`src/rtl/thirty_two_bit_divider_pkg.sv`:
```
// Shared ALU definitions for the sequential restoring divider.
package thirty_two_bit_divider_pkg;

  typedef enum logic [1:0] {
    IDLE = 2'b00,
    RUN  = 2'b01,
    DONE = 2'b10
  } div_state_e;

  localparam int unsigned ITER_COUNT        = 32;
  localparam logic [5:0]  LAST_ITER         = 6'(ITER_COUNT - 1);
  localparam logic [31:0] DIV_ZERO_QUOTIENT = 32'hFFFF_FFFF;

endpackage

```
`src/rtl/thirty_two_bit_divider_if.sv`:
```
// Request/result bundle between the ALU control and the divider.
interface thirty_two_bit_divider_if;

  logic        start;
  logic [31:0] dividend;
  logic [31:0] divisor;
  logic        ready;
  logic        done;
  logic [31:0] quotient;
  logic [31:0] remainder;
  logic        div_by_zero;

  modport master (
    output start, dividend, divisor,
    input  ready, done, quotient, remainder, div_by_zero
  );

  modport slave (
    input  start, dividend, divisor,
    output ready, done, quotient, remainder, div_by_zero
  );

endinterface

```
`src/rtl/thirty_two_bit_full_adder.sv`:
```
// 32-bit ripple-carry adder shared with the ALU adder datapath.
module thirty_two_bit_full_adder (
  input  logic [31:0] a,
  input  logic [31:0] b,
  input  logic        carry_in,
  output logic [31:0] sum,
  output logic        carry_out
);

  // Bit-serial carry ripple from LSB to MSB.
  always_comb begin
    logic carry;
    sum   = '0;
    carry = carry_in;
    for (int unsigned i = 0; i < 32; i++) begin
      sum[i] = a[i] ^ b[i] ^ carry;
      carry  = (a[i] & b[i]) | (carry & (a[i] ^ b[i]));
    end
    carry_out = carry;
  end

endmodule

```
`src/rtl/thirty_two_bit_divider.sv`:
```
// Unsigned 32-bit restoring divider, one quotient bit per clock.
module thirty_two_bit_divider
  import thirty_two_bit_divider_pkg::*;
(
  input  logic                        clk,
  input  logic                        rst_n,
  thirty_two_bit_divider_if.slave     bus
);

  div_state_e  state_q, state_d;
  // Before the last iteration the partial remainder is below 2^31, so only
  // 31 bits are carried; the full 32-bit value goes straight to the result.
  logic [30:0] rem_q;
  logic [31:0] wq_q;
  logic [31:0] divisor_q;
  logic [5:0]  cnt_q;
  logic [31:0] quotient_q;
  logic [31:0] remainder_q;
  logic        dbz_q;

  logic [31:0] shifted;
  logic [31:0] trial;
  logic        no_borrow;
  logic [31:0] next_rem;
  logic [31:0] next_wq;
  logic        last_iter;

  assign shifted = {rem_q, wq_q[31]};

  thirty_two_bit_full_adder u_trial_sub (
    .a         (shifted),
    .b         (~divisor_q),
    .carry_in  (1'b1),
    .sum       (trial),
    .carry_out (no_borrow)
  );

  // Restore-or-keep selection and quotient bit insertion.
  always_comb begin
    next_rem  = no_borrow ? trial : shifted;
    next_wq   = {wq_q[30:0], no_borrow};
    last_iter = (cnt_q == LAST_ITER);
  end

  // State register.
  always_ff @(posedge clk or negedge rst_n) begin
    if (!rst_n) state_q <= IDLE;
    else        state_q <= state_d;
  end

  // Next-state decode.
  always_comb begin
    state_d = state_q;
    unique case (state_q)
      IDLE: if (bus.start) state_d = (bus.divisor == '0) ? DONE : RUN;
      RUN:  if (last_iter) state_d = DONE;
      DONE: state_d = IDLE;
      default: state_d = IDLE;
    endcase
  end

  // Working registers and result registers.
  always_ff @(posedge clk or negedge rst_n) begin
    if (!rst_n) begin
      rem_q       <= '0;
      wq_q        <= '0;
      divisor_q   <= '0;
      cnt_q       <= '0;
      quotient_q  <= '0;
      remainder_q <= '0;
      dbz_q       <= 1'b0;
    end else begin
      unique case (state_q)
        IDLE: begin
          if (bus.start) begin
            if (bus.divisor != '0) begin
              rem_q     <= '0;
              wq_q      <= bus.dividend;
              cnt_q     <= '0;
              divisor_q <= bus.divisor;
            end else begin
              quotient_q  <= DIV_ZERO_QUOTIENT;
              remainder_q <= bus.dividend;
              dbz_q       <= 1'b1;
            end
          end
        end
        RUN: begin
          rem_q <= next_rem[30:0];
          wq_q  <= next_wq;
          cnt_q <= cnt_q + 6'd1;
          if (last_iter) begin
            quotient_q  <= next_wq;
            remainder_q <= next_rem;
            dbz_q       <= 1'b0;
          end
        end
        default: ;
      endcase
    end
  end

  assign bus.ready       = (state_q == IDLE);
  assign bus.done        = (state_q == DONE);
  assign bus.quotient    = quotient_q;
  assign bus.remainder   = remainder_q;
  assign bus.div_by_zero = dbz_q;

endmodule
```
`src/flat_wrapper.sv`:
```
// flat-port wrapper written by rule: the top's interface ports become plain ports
module thirty_two_bit_divider_flat import thirty_two_bit_divider_pkg::*;
  (clk, rst_n, bus_start, bus_dividend, bus_divisor, bus_ready, bus_done, bus_quotient, bus_remainder, bus_div_by_zero);
  thirty_two_bit_divider_if bus_i ();
  input  logic clk;
  input  logic rst_n;
  input wire logic [$bits(bus_i.start)-1:0] bus_start;
  input wire logic [$bits(bus_i.dividend)-1:0] bus_dividend;
  input wire logic [$bits(bus_i.divisor)-1:0] bus_divisor;
  output wire logic [$bits(bus_i.ready)-1:0] bus_ready;
  output wire logic [$bits(bus_i.done)-1:0] bus_done;
  output wire logic [$bits(bus_i.quotient)-1:0] bus_quotient;
  output wire logic [$bits(bus_i.remainder)-1:0] bus_remainder;
  output wire logic [$bits(bus_i.div_by_zero)-1:0] bus_div_by_zero;
  assign bus_i.start = bus_start;
  assign bus_i.dividend = bus_dividend;
  assign bus_i.divisor = bus_divisor;
  assign bus_ready = bus_i.ready;
  assign bus_done = bus_i.done;
  assign bus_quotient = bus_i.quotient;
  assign bus_remainder = bus_i.remainder;
  assign bus_div_by_zero = bus_i.div_by_zero;
  thirty_two_bit_divider u_core (.clk(clk), .rst_n(rst_n), .bus(bus_i));
endmodule
```
`config.mk`:
```
export PLATFORM = ihp-sg13g2
export DESIGN_NAME = thirty_two_bit_divider_flat
export DESIGN_NICKNAME = d
export VERILOG_FILES = /design/src/rtl/thirty_two_bit_divider_pkg.sv /design/src/rtl/thirty_two_bit_divider_if.sv /design/src/rtl/thirty_two_bit_full_adder.sv /design/src/rtl/thirty_two_bit_divider.sv /design/src/flat_wrapper.sv
export SDC_FILE = /design/constraint.sdc
export NUM_CORES = 1
export LEC_CHECK = 0
export BUFFER_PORTS_ARGS = -buffer_cell sg13g2_buf_2
export CORE_ASPECT_RATIO = 0.9
export CORE_UTILIZATION = 35
export DETAILED_ROUTE_END_ITERATION = 10
export GPL_TIMING_DRIVEN = 1
export PLACE_DENSITY_LB_ADDON = 0.25
export SETUP_SLACK_MARGIN = 0.1
export SLEW_MARGIN = 10
export SYNTH_ARGS = -nofsm -noshare
export SYNTH_HDL_FRONTEND = slang
export SYNTH_SLANG_ARGS = --single-unit
```
`constraint.sdc`:
```
create_clock -name clk -period 4.5 [get_ports clk]
set_input_delay 0.225 -clock clk [delete_from_list [all_inputs] [get_ports clk]]
set_output_delay 0.225 -clock clk [all_outputs]
set_load 0.01 [all_outputs]
```
==> results of run 1 <==
stage by stage:
step / utilization / hold WS (ns) / power (W) / instances / setup slack [ns]
finish: 0.411 / 0.0257 / 0.00786 / 1339 / 1.55
detailed placement: 0.379 / 0.281 / 0.00632 / 1281 / 1.60
CTS: 0.411 / 0.000129 / 0.00790 / 1339 / 1.56
global placement: 0.379 / 0.284 / 0.00627 / 1281 / 1.74
global route: 0.411 / 0.00368 / 0.00837 / 1339 / 1.27
floorplan: - / 0.272 / 0.00552 / 1132 / 2.52
power by group through the flow:
| stage | combinational (W) | clock, W | sequential [W] |
|---|---|---|---|
| finish | 0.00292 | 0.00157 | 0.00338 |
| global route | 0.00327 | 0.00165 | 0.00345 |
| CTS | 0.00293 | 0.00158 | 0.00338 |
| detailed placement | 0.00292 | 0 | 0.00339 |
| global placement | 0.00289 | 0 | 0.00338 |
| floorplan | 0.00229 | 0 | 0.00323 |
final cells by class:
| cell class | count | area, um^2 | area share |
|---|---|---|---|
| sequential | 168 | 8230 | 0.412 |
| clock inverter | 8 | 43.5 | 0.00218 |
| multi-input combinational | 799 | 7810 | 0.391 |
| clock buffer | 49 | 1500 | 0.0752 |
| inverter | 74 | 403 | 0.0201 |
| timing repair buffer | 241 | 2000 | 0.100 |
registers in the layout (all words and copies together) (netlist names):
name / cells
u_core.bus.div_by_zero: 1
u_core.cnt_q: 6
u_core.divisor_q: 32
u_core.bus.quotient: 32
u_core.rem_q: 31
u_core.bus.remainder: 32
u_core.wq_q: 32
u_core.state_q: 2
metal layers:
| metal | track usage | up-vias | part of all wire |
|---|---|---|---|
| Metal2 | 0.162 | 3670 | 0.47 |
| Metal5 | 0 | - | 0 |
| Metal3 | 0.145 | 65 | 0.52 |
| Metal4 | 0 | 0 | 0.0059 |
| Metal1 | - | 4353 | - |
cell usage after synthesis (all sizes together), types with 7 or more instances:
cell type | number | area share
o21ai | 196 | 0.10
dfrbpq | 168 | 0.48
nand2 | 125 | 0.053
a21oi | 99 | 0.053
buf | 91 | 0.048
and2 | 75 | 0.039
inv | 74 | 0.023
xnor2 | 51 | 0.043
nor2 | 39 | 0.017
nor3 | 35 | 0.020
nand2b | 25 | 0.013
nor2b | 23 | 0.012
nand3 | 20 | 0.011
nor4 | 20 | 0.016
mux2 | 18 | 0.019
a21o | 15 | 0.011
a221oi | 13 | 0.011
xor2 | 8 | 0.0067
a22oi | 7 | 0.0044
or2 | 7 | 0.0037
cell families after synthesis:
| group | after synthesis | synth area share |
|---|---|---|
| xor+xnor | 59 | 0.0496 |
| flops | 168 | 0.477 |
| compound gates | 330 | 0.182 |
| simple gates | 392 | 0.202 |
| buf+inv | 165 | 0.0710 |
| mux | 18 | 0.0189 |
timing repair:
item | 4_1_cts | 5_1_grt
gates resized for setup | 0 | 0
hold buffers | 1 | 0
hold endpoints to repair | 1 | 0
critical path: stages (launching register included):
cell and delay [ns]:
dfrbpq_1 0.19, nor2b_1 0.21, a221oi_1 0.13, a21o_1 0.17
nor2_2 0.11, o21ai_1 0.12, o21ai_1 0.36, a221oi_1 0.27
nor2_2 0.21, buf_2 0.18, buf_1 0.20, buf_1 0.18
buf_1 0.17, nor3_1 0.08, xnor2_1 0.14, o21ai_1 0.11
cell usage in the layout, fill, tap and decap left out, types with 3 or more instances in the layout:
cell      count
a22oi_1       7
nor4_2        6
nand4_1       6
inv_1        82
or2_1         7
nor2_1       36
nand2_1     125
dfrbpq_1    168
nor3_2        3
xor2_1        8
and2_1       75
buf_2       135
mux2_1       18
nand3b_1      5
xnor2_1      51
buf_16       16
nor4_1       14
nand3_1      20
o21ai_1     196
and3_1        3
buf_1       105
or4_1         6
a21o_1       15
a21oi_1      97
nand2b_1     24
nor2_2        3
buf_8        33
nor2b_1      23
a221oi_1     13
nor3_1       32
path summary, 6_finish.rpt:
check / from / endpoint / slack, ns / depth (start not counted)
setup / recovery: u_core.divisor_q[0]$_DFFE_PN0P_ / u_core.rem_q[4]$_DFFE_PN0P_ / 1.55 / 15
hold / removal: bus_divisor[18] / u_core.divisor_q[18]$_DFFE_PN0P_ / 0.03 / 3
setup reg to reg: u_core.divisor_q[0]$_DFFE_PN0P_ / u_core.rem_q[4]$_DFFE_PN0P_ / 1.55 / 15
hold reg to reg: u_core.bus.remainder[31]$_DFFE_PN0P_ / u_core.bus.remainder[31]$_DFFE_PN0P_ / 0.29 / 2
max in group asynchronous: rst_n / u_core.bus.remainder[6]$_DFFE_PN0P_ / 3.20 / 6
min in group asynchronous: rst_n / u_core.divisor_q[22]$_DFFE_PN0P_ / 0.09 / 1
==> run metrics, run 1 <==
outcome finished, violations left; failing checks max-fanout violations; data arrival time of the worst path 3.19 ns; crit path time final 2.95 ns; maximum fanout along the worst path 8; Setup Skew about 0.010 ns; Cell variety after synth 34; Achievable Freq 339 MHz; Cell Pwr Density 393 nW/um^2; syn avg cell area between 15 and 20 um^2; first-pass GRT wire length 59300 um; nets 1400; wire per inst 28.8 um; Routed Antenna Nets 0; final hold vios 0; Ports 134; Syn Std Cell Area between 15000 and 20000 um^2; pin count of the biggest net entering global routing 17; setup TNS 0 ns; Critical Path End Type register; Post-DP HPWL 30800 um; DR vias/cell 6.04; Metal3 wire len 20000 um; vias in the first global route 8592; die width 269 um; LEAKAGE 1880 nW; logic gate share of total power 0.371; DR WL Metal4 226 um; CORE AREA 48600 um^2; Area Growth Syn to Fin 15.8%; final instance area between 15000 and 20000 um^2; element type at the critical path start register; postcts setup bufs 0; Sequential Power Share 0.429; Final setup viols 0; CTS tree done; final WL 38600 um; internal power around 0.0053 W; clk buf depth 3; Post-DP Area 18400 um^2; initial drt markers just under 300; kind of critical path register to register; Overflow after GRT 0; DR pass1 iterations 4; Rel. slew slack 0.756; top_reg_cell synth dfrbpq_1; Tapcell Cnt 0; Die H 246 um; Yosys warning count 1; H-Tree Depth 5; initial core utilization 0.355; clk root buf buf_8; Worst-path clk slew 0.03 ns; syn nets between 1k and 1.5k; Worst-Skew Late Latency 0.38 ns; die footprint 66100 um^2; Tightest Pin Transition around 0.61 ns; Antenna Cells 0; max-fanout violation count 1; Seq cells post-synth between 150 and 200; gpl congestion around 0.52; number of core rows between 50 and 60; switching part of the total 0.328; initial antenna violation count 0; RSZ-0062 raised after global routing no; Fillers 3077; Syn Inst Count 1132; port bufs between 100 and 150; type of the tightest min-delay check input pin to register; Final Cycle Share 0.655; Global Route Usage Sum 0.0766; wl on Metal2 18300 um; Pins Over Slew Limit 0; clock share of power 0.200; via count 8088; share of cells above drive strength 1 0.149; cts bufs inserted 49; sequential share of the synthesized area 0.477; Max VDD drop 7.52 mV; max cap viols 0; switching pwr 0.00258 W; clk sinks 168; DRC 0; Data required, critical path 4.74 ns
No activity file was read; power rests on OpenSTA's default activity.
==> inputs of run 2 (changes only) <==
==> constraint.sdc (replaced) <==
create_clock -name clk -period 2.8 [get_ports clk]
set_input_delay 0.14 -clock clk [delete_from_list [all_inputs] [get_ports clk]]
set_output_delay 0.14 -clock clk [all_outputs]
set_load 0.01 [all_outputs]
==> run 2 against run 1 <==
Compared with the run above:
- via count up 1.9%
- largest cell class unchanged
- the run still ends with max-fanout violations unresolved
- critical endpoint is now u_core.bus.quotient[3]$_DFFE_PN0P_
- sequential power rose by 60%
- clock power increased by 61%
- total power is 60% higher
- critical path depth down 2
- worst hold slack better by 0.0071 ns
- cell count increased by 3.4%
- die area unchanged
- combinational power is 60% higher
- global-route usage hardly changed
- non-clock buffer count rose by 46
==> run metrics, run 2 (synthesis gave the netlist of run 1 again) <==
via count 8239 (+1.9%); Overflow after GRT 0 (unchanged); final WL 38100 um (-1.1%); die footprint 66100 um^2 (unchanged); Setup Skew 0.0200 ns (+0.00964 ns); type of the tightest min-delay check input pin to register; data arrival time of the worst path 2.68 ns (-0.51 ns); Antenna Cells 0 (unchanged); Critical Path End Type register; switching part of the total 0.323 (-0.00516); Sequential Power Share 0.429 (about the same); nets 1446 (+3.3%); DR pass1 iterations 4 (unchanged); Die H 246 um (unchanged); number of core rows 55 (unchanged); clk sinks 168 (unchanged); Global Route Usage Sum 0.0763 (-0.000315); element type at the critical path start input pin; Ports 134 (unchanged); kind of critical path input pin to register; Worst setup startpoint bus_divisor[3]; CTS tree done; crit path time final 2.43 ns; first-pass GRT wire length 59400 um (+0.15%); Pins Over Slew Limit 0 (unchanged); crit-path max cell delay 0.36 ns (about the same); Area Growth Syn to Fin 19.6%; Post-DP HPWL 30600 um (-0.54%); worst-path cell chain dlygate4sd3_1 > buf_2 > nor4_1 > nand4_1 > nor4_1 > a21o_1 > nand2b_1 > inv_1 > buf_2 > buf_1 > buf_1 > o21ai_1 > o21ai_1; Final Cycle Share 0.869; clk buf depth 3 (unchanged); Post-DP Area 18500 um^2 (+0.55%); Worst-path clk slew 0.03 ns (about the same); max cap viols 0 (unchanged); share of cells above drive strength 1 0.149 (-0.000629); pin count of the biggest net entering global routing 17 (unchanged); hold_sp bus_dividend[5]; internal power 0.00854 W (+62%); Final setup viols 0 (unchanged); logic gate share of total power 0.371 (about the same); Data required, critical path 3.05 ns (-1.69 ns); setup TNS 0 ns (unchanged); commonest non-fill, non-tap cell in the layout o21ai_1; port bufs 133 (unchanged); initial drt markers 391 (+34%); Max VDD drop 11.3 mV (+51%); outcome finished, violations left; max-fanout violation count 1 (unchanged); final hold vios 0 (unchanged); die width 269 um (unchanged); DR vias/cell 5.95 (-1.5%); maximum fanout along the worst path 8 (unchanged); Tapcell Cnt 0 (unchanged); clk root buf buf_8; Resized Gates After CTS 0 (unchanged); LEAKAGE 1870 nW (-0.65%); r2r startpoint u_core.rem_q[1]$_DFFE_PN0P_; final instance area 20600 um^2 (+3.3%); vias in the first global route 8901 (+3.6%); Util after Layout 0.425 (+0.0135); Worst-Skew Late Latency 0.38 ns (about the same); initial core utilization 0.355 (unchanged); failing checks max-fanout violations; switching pwr 0.00407 W (+58%); wire per inst 27.5 um (-4.4%); clock share of power 0.200 (about the same); gpl congestion 0.524 (+0.92%); Worst path slowest cell dlygate4sd3_1; RSZ-0062 raised after global routing no; commonest non-fill, non-tap cells in the layout o21ai_1, dfrbpq_1, buf_2; Cell Pwr Density 611 nW/um^2 (+55%); DRC 0 (unchanged); Buf+Inv Stages, Crit Path 6 (+2); initial antenna violation count 0 (unchanged); cts bufs inserted 49 (unchanged); Achievable Freq around 400 MHz; CORE AREA 48600 um^2 (unchanged); Routed Antenna Nets 0 (unchanged); Tightest Pin Transition 0.360 ns (-0.252 ns); Rel. slew slack 0.856 (+0.100); CP top delay family buffers and inverters; H-Tree Depth 5 (unchanged)
[run 2: cell count changes in the layout (fill, tap and decap cells not counted)]
cell / change
buf_1: +7
buf_4: +2
buf_2: +4
dlygate4sd3_1: +33
[run 2: area by class of cell]
| class | instances | area, um^2 |
|---|---|---|
| fillers | 2989 | 28000 |
| flip-flops and latches | 168 | 8230 |
| multi-input cells | 799 | 7810 |
| repair buffers | 287 | 2660 |
| clock buffers | 49 | 1500 |
| inverters | 74 | 403 |
| clock inverters | 8 | 43.5 |
[run 2: worst reg2reg max path: cells and delay by family (launching register included)]
kind	cells	stage delay [ns]
buf+inv	3	0.33
compound gates	7	1.31
flops	1	0.25
xor+xnor	1	0.16
simple gates	2	0.25
[run 2: path summary, 6_finish.rpt]
path                                                              to  slack (ns)  cells past startpoint
min in group asynchronous               u_core.rem_q[23]$_DFFE_PN0P_        0.16                      2
worst min register to register  u_core.bus.remainder[31]$_DFFE_PN0P_        0.29                      2
worst max register to register           u_core.rem_q[7]$_DFFE_PN0P_        0.38                     13
worst min-delay path                      u_core.wq_q[5]$_DFFE_PN0P_        0.03                      4
max in group asynchronous        u_core.bus.quotient[23]$_DFFE_PN0P_        1.85                      5
worst max-delay path              u_core.bus.quotient[3]$_DFFE_PN0P_        0.37                     13
[run 2: metrics by stage]
stage | total power (W) | setup WS (ns) | hold slack, ns | std cells
after floorplan | 0.00887 | 0.820 | 0.236 | 1132
after global placement | 0.0101 | 0.417 | 0.276 | 1293
after detailed placement | 0.0101 | 0.391 | 0.279 | 1293
after CTS | 0.0127 | 0.393 | 0.00519 | 1382
after global routing | 0.0135 | 0.120 | 0.00448 | 1385
final | 0.0126 | 0.367 | 0.0328 | 1385
[run 2: power groups by stage]
| stage | combinational (W) | clock, W | sequential (W) |
|---|---|---|---|
| after global placement | 0.00462 | 0 | 0.00544 |
| after CTS | 0.00471 | 0.00253 | 0.00544 |
| after detailed placement | 0.00467 | 0 | 0.00546 |
| final | 0.00468 | 0.00252 | 0.00542 |
| after floorplan | 0.00368 | 0 | 0.00519 |
| after global routing | 0.00528 | 0.00265 | 0.00555 |
[run 2: what timing repair did]
item	CTS	global route
setup buffers	0	1
hold endpoints to repair	32	2
hold buffers	32	2
setup endpoints to repair	0	1
[run 2: per-layer routing]
metal | vias to the layer above | routed length (um) | track usage
Metal2 | 3718 | 18100 | 0.163
Metal3 | 74 | 19700 | 0.143
Metal5 | - | 0 | 0
Metal1 | 4447 | - | -
Metal4 | 0 | 335 | 0
==> inputs of run 3 (changes only) <==
--- a/config.mk
+++ b/config.mk
@@ -5,11 +5,12 @@
 export SDC_FILE = /design/constraint.sdc
 export NUM_CORES = 1
 export LEC_CHECK = 0
+export ABC_AREA = 1
 export BUFFER_PORTS_ARGS = -buffer_cell sg13g2_buf_2
 export CORE_ASPECT_RATIO = 0.9
+export CORE_MARGIN = 20
 export CORE_UTILIZATION = 35
 export DETAILED_ROUTE_END_ITERATION = 10
-export GPL_TIMING_DRIVEN = 1
 export PLACE_DENSITY_LB_ADDON = 0.25
 export SETUP_SLACK_MARGIN = 0.1
 export SLEW_MARGIN = 10
==> run 3 against run 2 <==
Compared with the run above:
- the run ends with max-fanout violations, negative setup slack unresolved
- non-clock buffer count up 115
- via count down 9.9%
- worst setup slack worse by 2.0 ns
- cell area up 0.72%
- count of clock-buffer cells in the layout up 1
- die area down 5.1%
- largest cell class unchanged
==> run metrics, run 3 <==
sequential share of the synthesized area 0.531 (+0.0540); commonest non-fill, non-tap cell in the layout buf_1; Worst-path clk slew 0.03 ns (about the same); number of core rows 52 (-5.5%); syn nets 1043 (-13%); Buf+Inv Stages, Crit Path 49 (+43); first-pass GRT wire length 54000 um (-9.1%); element type at the critical path start register; Ports 134 (unchanged); syn avg cell area 15.9 um^2 (+4.2%); max-fanout violation count 1 (unchanged); commonest non-fill, non-tap cells in the layout buf_1, buf_2, dfrbpq_1; outcome finished, violations left; CORE AREA 43500 um^2 (-11%); count leader, synth dfrbpq_1; Tightest Pin Transition 0.334 ns (-0.0265 ns); setup TNS -71.82 ns (-71.82 ns); Routed Antenna Nets 0 (unchanged); pin count of the biggest net entering global routing 17 (unchanged); H-Tree Depth 5 (unchanged); Antenna Cells 0 (unchanged); gpl congestion 0.515 (-1.8%); kind of critical path register to register; worst setup slack after placement -1.06 ns (-1.45 ns); Seq cells post-synth 168 (unchanged); Yosys warning count 1 (unchanged); Cell variety after synth 25 (-26%); Worst Slack Setup Final -1.66 ns (-2.02 ns); maximum fanout along the worst path 3 (-5); biggest area consumer among synthesized cells dfrbpq_1; Syn Inst Count 976 (-14%); logic gate share of total power 0.346 (-0.025); Sequential Power Share 0.432 (+0.003); Rel. slew slack 0.867 (+0.0106); DR pass1 iterations 4 (unchanged); LEAKAGE 1570 nW (-16%); final hold vios 0 (unchanged); DR vias/cell 5.33 (-10%); type of the tightest min-delay check input pin to register; Setup Skew 0.00740 ns (-0.0126 ns); Overflow after GRT 0 (unchanged); via count 7423 (-9.9%); clk sinks 168 (unchanged); die width 262 um (-2.7%); Syn Std Cell Area 15500 um^2 (-10%); Area Growth Syn to Fin 34.1%; Tapcell Cnt 0 (unchanged); Data required, critical path 3.05 ns (about the same); DRC 0 (unchanged); share of cells above drive strength 1 0.267 (+0.118); Worst-Skew Late Latency 0.37 ns (about the same); die footprint 62800 um^2 (-5.1%); clk buf depth 3 (unchanged); internal power 0.00809 W (-5.3%); port bufs 133 (unchanged); Cell Pwr Density 545 nW/um^2 (-11%); initial core utilization 0.357 (+0.00135); Critical Path End Type register; Post-DP HPWL 26700 um (-13%); switching part of the total 0.285 (-0.0374); Reg area 8230 um^2 (about the same); Fillers 2534 (-15%); Global Route Usage Sum 0.0749 (-0.00147); Worst path slowest cell dfrbpq_1; data arrival time of the worst path 4.71 ns (+2.03 ns); Pins Over Slew Limit 0 (unchanged); Final setup viols 65 (+65); post-synth top area share 0.531 (+0.0540); top_reg_cell synth dfrbpq_1; vias in the first global route 7999 (-10%); initial antenna violation count 0 (unchanged); most frequent cells after synthesis dfrbpq_1, nand2_1, inv_1, nor2_1, o21ai_1; clock share of power 0.222 (+0.022); RSZ-0062 raised after global routing yes; total power draw 0.0113 W (-10%); Top cell by count, worst path buf_2; initial drt markers 306 (-22%); top cells by area, synth dfrbpq_1, nand2_1, nor2_1; Final Cycle Share 1.59 (+0.722); switching pwr 0.00323 W (-21%); Achievable Freq 224 MHz (-45%); final WL 35900 um (-5.9%); crit path time final 4.46 ns (+2.02 ns); CTS tree done; Hold WS 0.00783 ns (-0.0250 ns); failing checks max-fanout violations, negative setup slack; max cap viols 0 (unchanged); nets 1453 (+0.48%); Die H 240 um (-2.4%); CP top delay family buffers and inverters; Util after Layout 0.478 (+0.0533); cts bufs inserted 49 (unchanged); Max VDD drop 13.1 mV (+15%); wire per inst 25.8 um (-6.4%); clk root buf buf_8; crit-path max cell delay 0.18 ns (-0.18 ns); Multi-input gate area 6370 um^2 (-18%)
[run 3: cell types whose count changed in the layout (fill, tap and decap cells not counted), sizes merged, moves of 26 or more]
cell | before | now
o21ai | 196 | 75
buf | 302 | 420
nor2 | 39 | 137
and2 | 75 | 1
nand2 | 125 | 195
a21oi | 99 | 42
inv | 82 | 123
nand2b | 25 | 59
nor3 | 35 | 2
a22oi | 7 | 33
[run 3: cell type report]
type	instances	share of cell area
Inverter	115	0.0307
Multi-Input combinational cell	650	0.306
Clock inverter	8	0.00209
Clock buffer	50	0.0727
Sequential cell	168	0.396
Timing Repair Buffer	402	0.192
[run 3: repair_timing]
action / CTS / global route
resized for setup: 26 / 78
hold buffers: 32 / 0
gates cloned: 0 / 0
setup endpoints to repair: 65 / 65
setup buffers: 67 / 14
pin swaps: 12 / 26
endpoints found under the hold margin: 33 / 0
[run 3: kinds of logic after synthesis]
| family | Yosys count | share of synthesized area |
|---|---|---|
| AO/OA/AOI/OAI | 151 | 0.0923 |
| flip-flops | 168 | 0.531 |
| multiplexers | 25 | 0.0292 |
| buffers and inverters | 158 | 0.0660 |
| AND/OR/NAND/NOR | 415 | 0.227 |
| XOR/XNOR | 59 | 0.0552 |
[run 3: routing by layer]
layer	wire length (um)	global-route usage	share of wire
Metal3	16800	0.130	0.47
Metal4	947	0.00344	0.026
Metal5	2	0	0.000056
Metal2	18200	0.170	0.51
[run 3: final timing paths]
check	startpoint	to	slack [ns]	cells past startpoint
min in group asynchronous	rst_n	u_core.rem_q[4]$_DFFE_PN0P_	0.07	1
setup / recovery	u_core.divisor_q[1]$_DFFE_PN0P_	u_core.bus.remainder[4]$_DFFE_PN0P_	-1.66	60
max in group asynchronous	rst_n	u_core.wq_q[26]$_DFFE_PN0P_	1.95	4
hold / removal	bus_divisor[2]	u_core.divisor_q[2]$_DFFE_PN0P_	0.008	3
setup reg to reg	u_core.divisor_q[1]$_DFFE_PN0P_	u_core.bus.remainder[4]$_DFFE_PN0P_	-1.66	60
hold reg to reg	u_core.bus.div_by_zero$_DFFE_PN0P_	u_core.bus.div_by_zero$_DFFE_PN0P_	0.29	2
[run 3: worst reg2reg max path: cells and delay by family, from the launching register on]
kind / cells / stage delay [ns]
buf+inv: 49 / 3.41
simple gates: 8 / 0.44
compound gates: 2 / 0.19
flops: 1 / 0.18
xor+xnor: 1 / 0.10
[run 3: power by group through the flow]
| stage | Sequential (W) | Clock [W] | Combinational [W] |
|---|---|---|---|
| after global placement | 0.00491 | 0 | 0.00321 |
| after global routing | 0.00497 | 0.00264 | 0.00434 |
| after detailed placement | 0.00492 | 0 | 0.00324 |
| after floorplan | 0.00489 | 0 | 0.00205 |
| final | 0.00489 | 0.00251 | 0.00392 |
| after CTS | 0.00490 | 0.00253 | 0.00360 |
[run 3: metrics by stage]
stage / cell area (um^2) / std cells
final: 20800 / 1393
after global routing: 20800 / 1393
after CTS: 20300 / 1379
after detailed placement: 17500 / 1222
after global placement: 17500 / 1222
after floorplan: 15500 / 976
